**src/rtl/rr_mux_pkg.sv**
```systemverilog
// Shared types and helpers for the round-robin stream multiplexer.
package rr_mux_pkg;

  typedef enum logic {
    IDLE = 1'b0,
    LOCK = 1'b1
  } state_e;

  function automatic int sel_width(input int n);
    return (n > 1) ? $clog2(n) : 1;
  endfunction

endpackage

```
**src/rtl/rr_arbiter.sv**
```systemverilog
// Combinational round-robin picker: first requester at or after ptr, wrapping mod N.
module rr_arbiter
  import rr_mux_pkg::*;
#(
  parameter int N = 8,
  localparam int SEL_W = sel_width(N)
) (
  input  logic [N-1:0]     req,
  input  logic [SEL_W-1:0] ptr,
  output logic             grant_valid,
  output logic [SEL_W-1:0] grant
);

  logic [SEL_W-1:0] idx;

  // Scan offsets from the far end so the offset closest to ptr is the last writer.
  always_comb begin
    grant_valid = 1'b0;
    grant       = '0;
    idx         = '0;
    for (int i = N - 1; i >= 0; i--) begin
      idx = SEL_W'((int'(ptr) + i) % N);
      if (req[idx]) begin
        grant_valid = 1'b1;
        grant       = idx;
      end
    end
  end

endmodule

```
**src/rtl/rr_stream_mux.sv**
```systemverilog
// N-to-1 packet-aware stream mux: round-robin or forced source, grant held per packet,
// single registered output stage.
module rr_stream_mux
  import rr_mux_pkg::*;
#(
  parameter int N = 8,
  parameter int W = 8,
  localparam int SEL_W = sel_width(N)
) (
  input  logic             clk,
  input  logic             rst,
  input  logic [N-1:0]     in_valid,
  output logic [N-1:0]     in_ready,
  input  logic [N*W-1:0]   in_data,
  input  logic [N-1:0]     in_last,
  input  logic             force_en,
  input  logic [SEL_W-1:0] force_sel,
  output logic             out_valid,
  input  logic             out_ready,
  output logic [W-1:0]     out_data,
  output logic             out_last,
  output logic [SEL_W-1:0] out_sel
);

  state_e           state_q, state_d;
  logic [SEL_W-1:0] lock_ch_q, lock_ch_d;
  logic [SEL_W-1:0] ptr_q, ptr_d;
  logic             out_valid_q, out_valid_d;
  logic [W-1:0]     out_data_q, out_data_d;
  logic             out_last_q, out_last_d;
  logic [SEL_W-1:0] out_sel_q, out_sel_d;

  logic [W-1:0]     data_arr [N];
  logic             rr_valid;
  logic [SEL_W-1:0] rr_grant;
  logic             grant_valid;
  logic [SEL_W-1:0] grant;
  logic             ld;
  logic             xfer;

  for (genvar i = 0; i < N; i++) begin : g_unpack
    assign data_arr[i] = in_data[i*W +: W];
  end

  rr_arbiter #(.N(N)) u_arbiter (
    .req         (in_valid),
    .ptr         (ptr_q),
    .grant_valid (rr_valid),
    .grant       (rr_grant)
  );

  assign ld = !out_valid_q || out_ready;

  // Mode inputs are only looked at between packets; a locked packet keeps its channel.
  always_comb begin
    grant_valid = 1'b0;
    grant       = '0;
    if (state_q == LOCK) begin
      grant       = lock_ch_q;
      grant_valid = in_valid[lock_ch_q];
    end else if (force_en) begin
      grant       = force_sel;
      grant_valid = (int'(force_sel) < N) && in_valid[force_sel];
    end else begin
      grant       = rr_grant;
      grant_valid = rr_valid;
    end
  end

  // Reset gates ready so no producer sees a beat accepted that is about to be discarded.
  assign xfer = ld && grant_valid && !rst;

  always_comb begin
    in_ready = '0;
    if (xfer) begin
      in_ready[grant] = 1'b1;
    end
  end

  always_comb begin
    state_d     = state_q;
    lock_ch_d   = lock_ch_q;
    ptr_d       = ptr_q;
    out_valid_d = out_valid_q;
    out_data_d  = out_data_q;
    out_last_d  = out_last_q;
    out_sel_d   = out_sel_q;

    if (ld) begin
      out_valid_d = xfer;
      if (xfer) begin
        out_data_d = data_arr[grant];
        out_last_d = in_last[grant];
        out_sel_d  = grant;
      end
    end

    if (xfer) begin
      if (in_last[grant]) begin
        state_d = IDLE;
        if (!force_en) begin
          ptr_d = (int'(grant) == N - 1) ? '0 : grant + SEL_W'(1);
        end
      end else begin
        state_d   = LOCK;
        lock_ch_d = grant;
      end
    end
  end

  always_ff @(posedge clk) begin
    if (rst) begin
      state_q     <= IDLE;
      lock_ch_q   <= '0;
      ptr_q       <= '0;
      out_valid_q <= 1'b0;
      out_data_q  <= '0;
      out_last_q  <= 1'b0;
      out_sel_q   <= '0;
    end else begin
      state_q     <= state_d;
      lock_ch_q   <= lock_ch_d;
      ptr_q       <= ptr_d;
      out_valid_q <= out_valid_d;
      out_data_q  <= out_data_d;
      out_last_q  <= out_last_d;
      out_sel_q   <= out_sel_d;
    end
  end

  assign out_valid = out_valid_q;
  assign out_data  = out_data_q;
  assign out_last  = out_last_q;
  assign out_sel   = out_sel_q;

endmodule
```
**config.mk**
```make
export PLATFORM = ihp-sg13g2
export DESIGN_NAME = rr_stream_mux
export DESIGN_NICKNAME = d
export VERILOG_FILES = /design/src/rtl/rr_mux_pkg.sv /design/src/rtl/rr_arbiter.sv /design/src/rtl/rr_stream_mux.sv
export SDC_FILE = /design/constraint.sdc
export NUM_CORES = 1
export LEC_CHECK = 0
export BUFFER_PORTS_ARGS = -buffer_cell sg13g2_buf_2
export CORE_MARGIN = 35
export CORE_UTILIZATION = 49
export DETAILED_ROUTE_END_ITERATION = 10
export HOLD_SLACK_MARGIN = 0.12
export PLACE_DENSITY = 0.79
export SYNTH_ARGS = -nofsm -noshare
export SYNTH_HDL_FRONTEND = slang
export SYNTH_HIERARCHICAL = 1
export SYNTH_SLANG_ARGS = --single-unit
```
**constraint.sdc**
```tcl
create_clock -name clk -period 2.2 [get_ports clk]
set_input_delay 0.22 -clock clk [delete_from_list [all_inputs] [get_ports clk]]
set_output_delay 0.22 -clock clk [all_outputs]
set_load 0.02 [all_outputs]
```
==> out/qor.log, run 1 <==
qor: drt.metal4WireLength 3110 um
qor: yosys.synth.lib_cells_used.distinct 33
qor: global_routing.grt_pass1_wl 28,000 um
qor: setup_path.timing.critical_path.required 2280 ps
qor: clocking.clock_tree_buffer_depth 2
qor: sta.slew-limit-headroom 89.2%
qor: yosys.syn-cell-area 0.00533 sq mm
qor: power.power_density 374 mW/mm^2
qor: placement.gp_routability_congestion 0.628
qor: drt.number_of_drc_markers_in_iteration_0 551
qor: sta.rsz0062_at_grt yes
qor: die.floorplan.tapcells 0
qor: placement.dpl.hpwl 15,200 um
qor: flow_run.drv.max_cap_violation_count 0
qor: sta.setup_viol 24
qor: drt.viasPerCell 7.06
qor: sta.worst_hold_slack 209 ps
qor: cells_and_area.final-instance-count-excl-fill 635
qor: sta.worst_clock_skew 9.01 ps
qor: sta.post-route-period-util 115%
qor: yosys.postSynth.topFlopCell sg13g2_dfrbpq_1
qor: yosys.yosys_warnings 4
qor: cells_and_area.layout-area-overhead-vs-synth 56.4%
qor: clocking.cts-buffers-inserted 5
qor: die.die_y 174 um
qor: setup_path.worstRegToRegCells 18
qor: sta.timing_max_transition_violations_final 0
qor: sta.report.final.hold_viol_count 0
qor: power.p_leak 213 nW
qor: yosys.synth-seq-area-share 18.4%
qor: sta.final_period_minus_worst_setup_slack 2530 ps
qor: die.io_pins 108
qor: sta.max_clock_freq 396 MHz
qor: global_routing.grt_overflow 0
qor: drt.final_antenna_net_count 0
qor: clocking.h_tree_level_count 2
qor: yosys.avgSynthCellArea 14.1 sq um
qor: sta.tightestPinTransition 271 ps
qor: drt.drt_drc_violations_left 0
qor: yosys.synth_compound_area_share 20.2%
qor: clocking.clkSinkCount 20
qor: cells_and_area.final_layout_size_suffix_gt1_share 36.7%
qor: die.initial_utilization 52.0%
qor: outcome.failed_checks negative setup slack
qor: placement.dp.cells 586
qor: yosys.synthXorXnorAreaFrac 0.273%
qor: die.design.core.area 0.0102 sq mm
qor: drt.dr.max_layer_used Metal5
qor: clocking.tritoncts done
qor: power.vdd.ir_drop.worst 4.64 mV
qor: min_path.hold_path_class in -> reg
qor: setup_path.startpoint_type register
qor: yosys.ys_seq_elements 20
qor: yosys.synthSimpleGateAreaFrac 23.0%
qor: cells_and_area.antenna_cells_inserted 0
qor: cells_and_area.final_cell_area 0.00833 sq mm
qor: drt.detailroute.wirelength.metal3 9420 um
qor: clocking.cts_root_buf sg13g2_buf_4
qor: sta.timing.final.ws_setup -326 ps
qor: yosys.syn-instance-count 378
qor: drt.detail_route.wl_per_cell 35.8 um
qor: setup_path.timing.setup.critical_path_class reg -> reg
qor: global_routing.grt_start_max_net_pins 9
qor: outcome.outcome complete, but fails checks
qor: placement.portBuffers 107
qor: die.design.die.area 0.0304 sq mm
qor: yosys.yosys-mux-area-fraction 29.5%
qor: cells_and_area.fin_nets 724
qor: cells_and_area.fillerInstances 349
qor: global_routing.antenna_found_initial 0
qor: setup_path.critPathMaxFanout 6
qor: clocking.worst_setup_hold_path_clk_slew 40 ps
qor: drt.detailroute.via_count 4,484
qor: min_path.min_delay_path_depth 2
qor: power.finalPower 3.12 mW
qor: die.dieWidth 174 um
qor: setup_path.worstPathArrival 2600 ps
qor: drt.iteration_count_of_the_initial_detailed_routing_pass 4
qor: drt.drt-total-wl 22,800 um
qor: placement.dpl-instance-area 0.00720 sq mm
qor: yosys.synth_comb_area_leader multiplexers
qor: drt.metal2_length 10,200 um
qor: sta.drv_fanout 0
qor: global_routing.grt_pass1_vias 3,890
qor: clocking.worst_skew_pair.late_latency 190 ps
qor: setup_path.setup.worst_path.end_class register
qor: die.rows 26
qor: global_routing.grt_usage 8.02%
-- power by group --
group	total, mW	internal (mW)	switching [mW]
logic	2.30	1.24	1.07
registers	0.640	0.589	0.0508
clock network	0.175	0.0838	0.0907
-- placed cells by master, fill, tap and decap left out, types with 10 or more instances in the layout --
master / instances
sg13g2_buf_2: 136
sg13g2_a21oi_2: 10
sg13g2_a22oi_1: 12
sg13g2_nor2_1: 27
sg13g2_nand2_1: 14
sg13g2_nand2b_1: 21
sg13g2_mux4_1: 25
sg13g2_nand3_1: 10
sg13g2_buf_8: 35
sg13g2_buf_4: 10
sg13g2_buf_1: 87
sg13g2_a21oi_1: 21
sg13g2_dfrbpq_1: 18
sg13g2_mux2_1: 31
sg13g2_inv_1: 12
sg13g2_o21ai_1: 43
sg13g2_nor2_2: 14
sg13g2_a21o_1: 12
sg13g2_tiehi: 20
-- logic make-up (layout without fill, tap and decap cells) --
group	count (synthesis)	in the layout
and+or+nand+nor	141	141
AOI/OAI and AO/OA	106	106
muxes	59	59
buffers and inverters	50	288
DFF	20	20
other	1	20
xor gates and xnor gates	1	1
-- final timing paths --
check | start | to | slack, ps
setup / recovery | ptr_q[1] | ptr_q[1] | -330
hold / removal | rst | out_valid | 210
setup reg to reg | ptr_q[1] | ptr_q[1] | -330
hold reg to reg | out_sel[0] | out_sel[0] | 310
-- Yosys cell counts, types with 13 or more instances --
cell type        count  area, sq um
sg13g2_mux2_1       33          599
sg13g2_nand2_1      18          131
sg13g2_nor2_1       41          298
sg13g2_nand2b_1     21          191
sg13g2_a21oi_1      30          272
sg13g2_dfrbpq_1     20          980
sg13g2_inv_1        15         81.6
sg13g2_buf_2        15          136
sg13g2_buf_1        14          102
sg13g2_o21ai_1      43          390
sg13g2_mux4_1       25          953
sg13g2_nor2b_1      13          118
-- metal layers --
| layer | up-vias | track usage [%] |
|---|---|---|
| Metal1 | 1927 | - |
| Metal2 | 2106 | 19.0 |
| Metal3 | 449 | 13.0 |
| Metal4 | 2 | 0.798 |
| Metal5 | - | 0 |
-- registers in the layout, summed over array words and instances, names as in the netlist --
signal / flops
out_data: 8
lock_ch_q: 3
out_sel: 3
ptr_q: 3
out_last: 1
out_valid: 1
state_q: 1
-- metrics by stage --
| stage | setup TNS, ps | setup slack (ps) | utilization, % |
|---|---|---|---|
| 2_1_floorplan | 0 | 75.2 | - |
| 3_3_place_gp | -351 | -50.1 | 70.3 |
| 3_5_place_dp | -1890 | -192 | 70.3 |
| 4_1_cts | -1070 | -81.0 | 75.0 |
| 5_1_grt | -7900 | -444 | 81.4 |
| 6_report | -5460 | -326 | 81.4 |
-- worst max-delay path, cell delays in order (launching register included) --
cell	delay [ps]
sg13g2_dfrbpq_2	270
sg13g2_buf_8	120
sg13g2_buf_8	80
sg13g2_buf_16	70
sg13g2_nand2b_1	90
sg13g2_nor2_2	60
sg13g2_o21ai_1	90
sg13g2_a221oi_1	190
sg13g2_a21o_1	150
sg13g2_a221oi_1	100
sg13g2_mux2_1	170
sg13g2_mux2_2	170
sg13g2_buf_8	90
sg13g2_a221oi_1	180
sg13g2_a21o_1	160
sg13g2_o21ai_1	100
sg13g2_buf_2	130
sg13g2_nor3_1	130
sg13g2_nor3_2	70
-- cell type report --
cell class                      count  area, sq um  area share [%]
Clock buffer                        5         72.6           0.871
Inverter                           15         87.1            1.05
Multi-Input combinational cell    307         4050            48.6
Sequential cell                    20          983            11.8
Tie cell                           20          145            1.74
Timing Repair Buffer              268         2990            35.9
-- timing repair --
item,in CTS,in global routing
setup endpoints to repair,23,28
setup buffers,31,27
hold buffers,0,0
resized for setup,34,82
cloned,0,0
pin swaps,12,43
Power figures use the tool's default switching activity.
==> run 2, diff against run 1 <==
--- a/config.mk
+++ b/config.mk
@@ -7,10 +7,10 @@
 export LEC_CHECK = 0
 export BUFFER_PORTS_ARGS = -buffer_cell sg13g2_buf_2
 export CORE_MARGIN = 35
-export CORE_UTILIZATION = 49
+export CORE_UTILIZATION = 35
 export DETAILED_ROUTE_END_ITERATION = 10
 export HOLD_SLACK_MARGIN = 0.12
-export PLACE_DENSITY = 0.79
+export MAX_ROUTING_LAYER = Metal4
 export SYNTH_ARGS = -nofsm -noshare
 export SYNTH_HDL_FRONTEND = slang
 export SYNTH_HIERARCHICAL = 1
==> out/qor.log, run 2 (synthesis results as in run 1) <==
qor: die.die_y 193 um
qor: power.p_leak 454 nW
qor: die.rows 31
qor: setup_path.startpoint_type register
qor: die.design.core.area 0.0144 sq mm
qor: setup_path.critPathMostFrequentCell sg13g2_o21ai_1
qor: placement.portBuffers 107
qor: power.switching_power_total 1.08 mW
qor: outcome.failed_checks negative setup slack
qor: flow_run.drv.max_cap_violation_count 0
qor: placement.post-place-ws -289 ps
qor: clocking.postCtsHoldBufs 0
qor: cells_and_area.ff_latch_area 985 sq um
qor: global_routing.grt_start_max_net_pins 9
qor: drt.iteration_count_of_the_initial_detailed_routing_pass 4
qor: sta.worst_clock_skew 6.86 ps
qor: clocking.clkSinkCount 20
qor: power.p_comb_share 71.9%
qor: setup_path.path_cells buf_8 -> mux4_1 -> inv_2 -> o21ai_1 -> a21o_1 -> a21o_1 -> a221oi_1 -> mux2_1 -> o21ai_1 -> buf_2 -> nand4_1 -> nand4_1 -> o21ai_1 -> buf_2 -> nor3_2 -> nor3_2
qor: sta.timing.final.ws_setup -242 ps
qor: setup_path.critPathMaxFanout 5
qor: cells_and_area.fin_nets 739
qor: sta.max_clock_freq 409 MHz
qor: power.seq_power_share 22.1%
qor: cells_and_area.antenna_cells_inserted 0
qor: sta.tns -3820 ps
qor: drt.detail_route.wl_per_cell 30.3 um
qor: sta.drv_fanout 0
qor: clocking.worst_setup_hold_path_clk_slew 40 ps
qor: power.switching_share 37.2%
qor: power.power.clock.fraction 6.0%
qor: placement.dpl.hpwl 15,700 um
qor: clocking.worst_skew_pair.late_latency 190 ps
qor: die.io_pins 108
qor: global_routing.grt_overflow 0
qor: setup_path.reg2reg_slack -240 ps
qor: outcome.outcome complete, but fails checks
qor: setup_path.worstPathArrival 2500 ps
qor: sta.slew-limit-headroom 90.7%
qor: setup_path.timing.setup.critical_path_class reg -> reg
qor: power.power_density 352 mW/mm^2
qor: drt.drt-total-wl 19,700 um
qor: power.internal-power 1.82 mW
qor: global_routing.grt_pass1_vias 3,912
qor: sta.rsz0062_at_grt yes
qor: clocking.cts_root_buf sg13g2_buf_4
qor: min_path.hold_path_class in -> reg
qor: drt.metal4WireLength 1040 um
qor: drt.final_antenna_net_count 0
qor: drt.detailroute.via_count 4,029
qor: global_routing.antenna_found_initial 0
qor: die.dieWidth 193 um
qor: sta.tightestPinTransition 232 ps
qor: setup_path.crit_path_max_incr_delay 290 ps
qor: placement.gp_routability_congestion 0.744
qor: cells_and_area.fillerInstances 784
qor: power.vdd.ir_drop.worst 4.76 mV
qor: cells_and_area.layout_common_cells sg13g2_buf_2, sg13g2_buf_1, sg13g2_o21ai_1
qor: sta.worst_hold_slack 209 ps
qor: drt.detailroute.wirelength.metal3 8210 um
qor: drt.metal2_length 10,400 um
qor: global_routing.grt_usage 8.96%
qor: setup_path.timing.critical_path.required 2250 ps
qor: global_routing.grt_pass1_wl 27,500 um
qor: sta.setup_viol 23
qor: cells_and_area.layout.core_utilization 57.3%
qor: sta.post-route-period-util 111%
qor: clocking.clock_tree_buffer_depth 2
qor: sta.final_period_minus_worst_setup_slack 2440 ps
qor: setup_path.setup.worst_path.end_class register
qor: cells_and_area.multi_input_comb_area 0.00403 sq mm
qor: drt.drt_drc_violations_left 0
qor: cells_and_area.mostFrequentLayoutCell sg13g2_buf_2
qor: sta.report.final.hold_viol_count 0
qor: die.initial_utilization 37.0%
qor: clocking.cts-buffers-inserted 5
qor: setup_path.worstRegToRegCells 16
qor: cells_and_area.layout-area-overhead-vs-synth 54.9%
qor: clocking.h_tree_level_count 2
qor: cells_and_area.final_layout_size_suffix_gt1_share 35.4%
qor: sta.timing_max_transition_violations_final 0
qor: setup_path.critPathSlowestCell sg13g2_mux4_1
qor: cells_and_area.largest_register_ffs 8
qor: die.floorplan.tapcells 0
qor: die.design.die.area 0.0374 sq mm
qor: drt.number_of_drc_markers_in_iteration_0 303
qor: drt.viasPerCell 6.20
qor: min_path.min_delay_path_depth 2
qor: clocking.tritoncts done
-- run 2: cell types whose count changed in the layout (fill, tap and decap cells not counted), moves of 5 or more --
cell            change
sg13g2_buf_1       +11
sg13g2_nor2_1       +7
sg13g2_a21oi_1      +6
sg13g2_a21oi_2      -6
sg13g2_buf_2        +7
sg13g2_buf_16       -5
sg13g2_nor2_2       -7
-- run 2: stage by stage --
stage	cell area (sq um)	power, mW	cells
finish	8250	2.90	650
global placement	7330	2.26	611
CTS	7810	2.65	637
detailed placement	7330	2.29	611
global route	8250	3.05	650
floorplan	5460	1.72	397
-- run 2: cell type report --
| class | count | share of cell area [%] |
|---|---|---|
| Multi-Input combinational cell | 307 | 48.9 |
| Timing Repair Buffer | 283 | 35.5 |
| Sequential cell | 20 | 11.9 |
| Tie cell | 20 | 1.76 |
| Inverter | 15 | 1.06 |
| Clock buffer | 5 | 0.880 |
-- run 2: critical path, delay by kind of cell (launching register included) --
| family | cells | cell delay [ps] |
|---|---|---|
| buf+inv | 4 | 440 |
| flops | 1 | 240 |
| simple gates | 4 | 370 |
| mux | 2 | 450 |
| compound gates | 6 | 810 |
-- run 2: per-layer routing --
layer   global-route usage (%)  share of wire [%]  vias to the layer above
Metal1                       -                  -                     1964
Metal2                    16.4                 53                     1878
Metal3                    10.0                 42                      187
Metal4                   0.212                5.3                        0
Metal5                       -                  0                        -
-- run 2: power by group through the flow --
stage | combinational, mW | clock, mW | sequential (mW)
3_3_place_gp | 1.62 | 0 | 0.640
2_1_floorplan | 1.07 | 0 | 0.648
6_report | 2.09 | 0.175 | 0.639
3_5_place_dp | 1.65 | 0 | 0.641
5_1_grt | 2.22 | 0.191 | 0.646
4_1_cts | 1.83 | 0.174 | 0.638
-- run 2: timing repair --
| item | CTS | global route |
|---|---|---|
| resized for setup | 58 | 50 |
| pin swaps | 22 | 35 |
| endpoints found under the setup margin | 26 | 26 |
| setup buffers | 21 | 16 |
-- run 2: final timing paths --
path | start | to
max reg2reg | ptr_q[0] | ptr_q[1]
min reg2reg | out_sel[0] | out_sel[0]
min | rst | out_sel[2]
max | ptr_q[0] | ptr_q[1]
==> run 3, diff against run 2 <==
--- a/config.mk
+++ b/config.mk
@@ -5,7 +5,7 @@
 export SDC_FILE = /design/constraint.sdc
 export NUM_CORES = 1
 export LEC_CHECK = 0
-export BUFFER_PORTS_ARGS = -buffer_cell sg13g2_buf_2
+export BUFFER_PORTS_ARGS = -buffer_cell sg13g2_buf_4
 export CORE_MARGIN = 35
 export CORE_UTILIZATION = 35
 export DETAILED_ROUTE_END_ITERATION = 10
==> out/qor.log, run 3 (synthesis results as in run 1) <==
qor: cells_and_area.multi_input_comb_area 0.00404 sq mm
qor: cells_and_area.antenna_cells_inserted 0
qor: drt.final_antenna_net_count 0
qor: sta.report.final.hold_viol_count 0
qor: global_routing.grt_usage 9.26%
qor: clocking.cts_root_buf sg13g2_buf_4
qor: cells_and_area.layout_common_cells sg13g2_buf_1, sg13g2_buf_4, sg13g2_o21ai_1
qor: die.design.die.area 0.0374 sq mm
qor: global_routing.grt_overflow 0
qor: clocking.tritoncts done
qor: placement.dpl.hpwl 15,500 um
qor: sta.rsz0062_at_grt yes
qor: clocking.worst_setup_hold_path_clk_slew 50 ps
qor: clocking.clock_tree_buffer_depth 2
qor: cells_and_area.fillerInstances 745
qor: setup_path.startpoint_type register
qor: die.rows 31
qor: sta.timing.final.ws_setup -243 ps
qor: clocking.h_tree_level_count 2
qor: cells_and_area.ff_latch_area 983 sq um
qor: setup_path.critPathMaxFanout 7
qor: clocking.clkSinkCount 20
qor: cells_and_area.final-instance-count-excl-fill 654
qor: setup_path.setup.worst_path.end_class register
qor: drt.detail_route.wl_per_cell 31.2 um
qor: power.p_comb_share 73.7%
qor: setup_path.worst-path-buf-inv 7
qor: setup_path.critical_path.startpoint ptr_q[1]
qor: sta.tns -3650 ps
qor: drt.number_of_drc_markers_in_iteration_0 268
qor: power.switching_share 36.0%
qor: global_routing.grt_pass1_wl 28,100 um
qor: die.io_pins 108
qor: drt.drt-total-wl 20,400 um
qor: global_routing.grt_start_max_net_pins 9
qor: setup_path.worst_r2r_endpoint out_data[3]
qor: setup_path.path_cells buf_8 -> mux4_1 -> buf_2 -> o21ai_1 -> nand2_1 -> a21o_1 -> a21o_1 -> a221oi_1 -> mux2_1 -> o21ai_1 -> buf_1 -> buf_8 -> buf_8 -> buf_1 -> nor2_1 -> buf_2 -> a221oi_1 -> a21oi_1 -> nor2_2 -> nor2_1
qor: drt.viasPerCell 6.02
qor: setup_path.timing.critical_path.required 2270 ps
qor: sta.tightestPinTransition 266 ps
qor: placement.post-place-ws -153 ps
qor: cells_and_area.final_layout_size_suffix_gt1_share 34.1%
qor: sta.post-route-period-util 111%
qor: setup_path.reg2reg_slack -240 ps
qor: die.floorplan.tapcells 0
qor: clocking.worst_skew_pair.late_latency 190 ps
qor: sta.final_period_minus_worst_setup_slack 2440 ps
qor: cells_and_area.mostFrequentLayoutCell sg13g2_buf_1
qor: setup_path.cp-endpoint out_data[3]
qor: sta.timing_max_transition_violations_final 0
qor: power.switching_power_total 1.11 mW
qor: power.p_leak 424 nW
qor: placement.portBuffers 107
qor: sta.max_clock_freq 409 MHz
qor: drt.drt_drc_violations_left 0
qor: cells_and_area.final_cell_area 0.00899 sq mm
qor: sta.worst_hold_slack 176 ps
qor: die.initial_utilization 37.0%
qor: setup_path.timing.rr.start ptr_q[1]
qor: cells_and_area.layout-area-overhead-vs-synth 68.8%
qor: setup_path.crit_path_max_incr_delay 240 ps
qor: die.design.core.area 0.0144 sq mm
qor: drt.iteration_count_of_the_initial_detailed_routing_pass 4
qor: placement.gp_routability_congestion 0.752
qor: placement.dp.cells 593
qor: sta.setup_viol 25
qor: power.seq_power_share 20.7%
qor: setup_path.critPathMostFrequentCell sg13g2_buf_8
qor: power.internal-power 1.98 mW
qor: sta.worst_clock_skew 9.37 ps
qor: sta.drv_fanout 0
qor: cells_and_area.largest_register_ffs 8
qor: clocking.cts-buffers-inserted 5
qor: die.dieWidth 193 um
qor: min_path.hold_path_class in -> reg
qor: global_routing.grt_pass1_vias 3,928
qor: power.vdd.ir_drop.worst 3.88 mV
qor: placement.dpl-instance-area 0.00781 sq mm
qor: outcome.failed_checks negative setup slack
qor: die.die_y 193 um
qor: clocking.postCtsHoldBufs 0
qor: setup_path.critical_path.top_delay_family compound AO/OA/AOI/OAI gates
qor: sta.slew-limit-headroom 89.4%
qor: drt.detailroute.via_count 3,935
qor: setup_path.critPathSlowestCell sg13g2_mux4_1
qor: outcome.outcome complete, but fails checks
qor: setup_path.worstRegToRegCells 20
qor: setup_path.worstPathArrival 2520 ps
qor: flow_run.drv.max_cap_violation_count 0
qor: power.power.clock.fraction 5.6%
qor: power.power_density 344 mW/mm^2
qor: global_routing.antenna_found_initial 0
qor: setup_path.cp.depth 20
qor: setup_path.timing.setup.critical_path_class reg -> reg
qor: cells_and_area.fin_nets 743
## run 3: changes by cell type in the layout (fill, tap and decap cells not counted), moves of 5 or more
cell / delta
sg13g2_nor2_2: +5
sg13g2_nor2_1: -5
sg13g2_buf_2: -115
sg13g2_buf_1: +15
sg13g2_buf_4: +98
sg13g2_buf_16: +5
## run 3: final cells by class
cell class / count / area share, %
multi-input cells: 307 / 44.9
repair buffers: 287 / 40.8
flip-flops and latches: 20 / 10.9
tie cells: 20 / 1.61
inverters: 15 / 0.928
clock buffers: 5 / 0.807
## run 3: power groups by stage
| stage | clock, mW | sequential, mW | combinational [mW] |
|---|---|---|---|
| 6_report | 0.173 | 0.639 | 2.28 |
| 5_1_grt | 0.194 | 0.645 | 2.42 |
| 4_1_cts | 0.176 | 0.635 | 1.97 |
| 3_5_place_dp | 0 | 0.639 | 1.66 |
| 3_3_place_gp | 0 | 0.637 | 1.64 |
| 2_1_floorplan | 0 | 0.648 | 1.07 |
## run 3: what timing repair did
item,CTS,global route
endpoints found under the setup margin,24,27
setup buffers,43,21
pin swaps,33,26
resized for setup,59,37
endpoints found under the hold margin,0,0
## run 3: worst min path at each step
stage,from,to,slack [ps],depth (start not counted)
floorplan,ptr_q[0],ptr_q[0],290,2
global placement,out_sel[2],out_sel[2],290,2
detailed placement,out_sel[1],out_sel[1],300,2
CTS,rst,out_valid,160,2
global route,rst,out_valid,160,2
finish,rst,out_valid,180,2
## run 3: metrics by stage
step | total power, mW | utilization (%)
finish | 3.09 | 62.4
global route | 3.26 | 62.4
CTS | 2.78 | 59.4
detailed placement | 2.30 | 54.2
global placement | 2.27 | 54.2
floorplan | 1.72 | -
## run 3: layer usage
layer,up-vias,part of all wire [%],GRT usage (%),routed length [um]
Metal3,174,42,10.4,8520
Metal2,1798,52,17.1,10700
Metal1,1963,-,-,-
Metal5,-,0,-,0
Metal4,0,5.9,0,1200
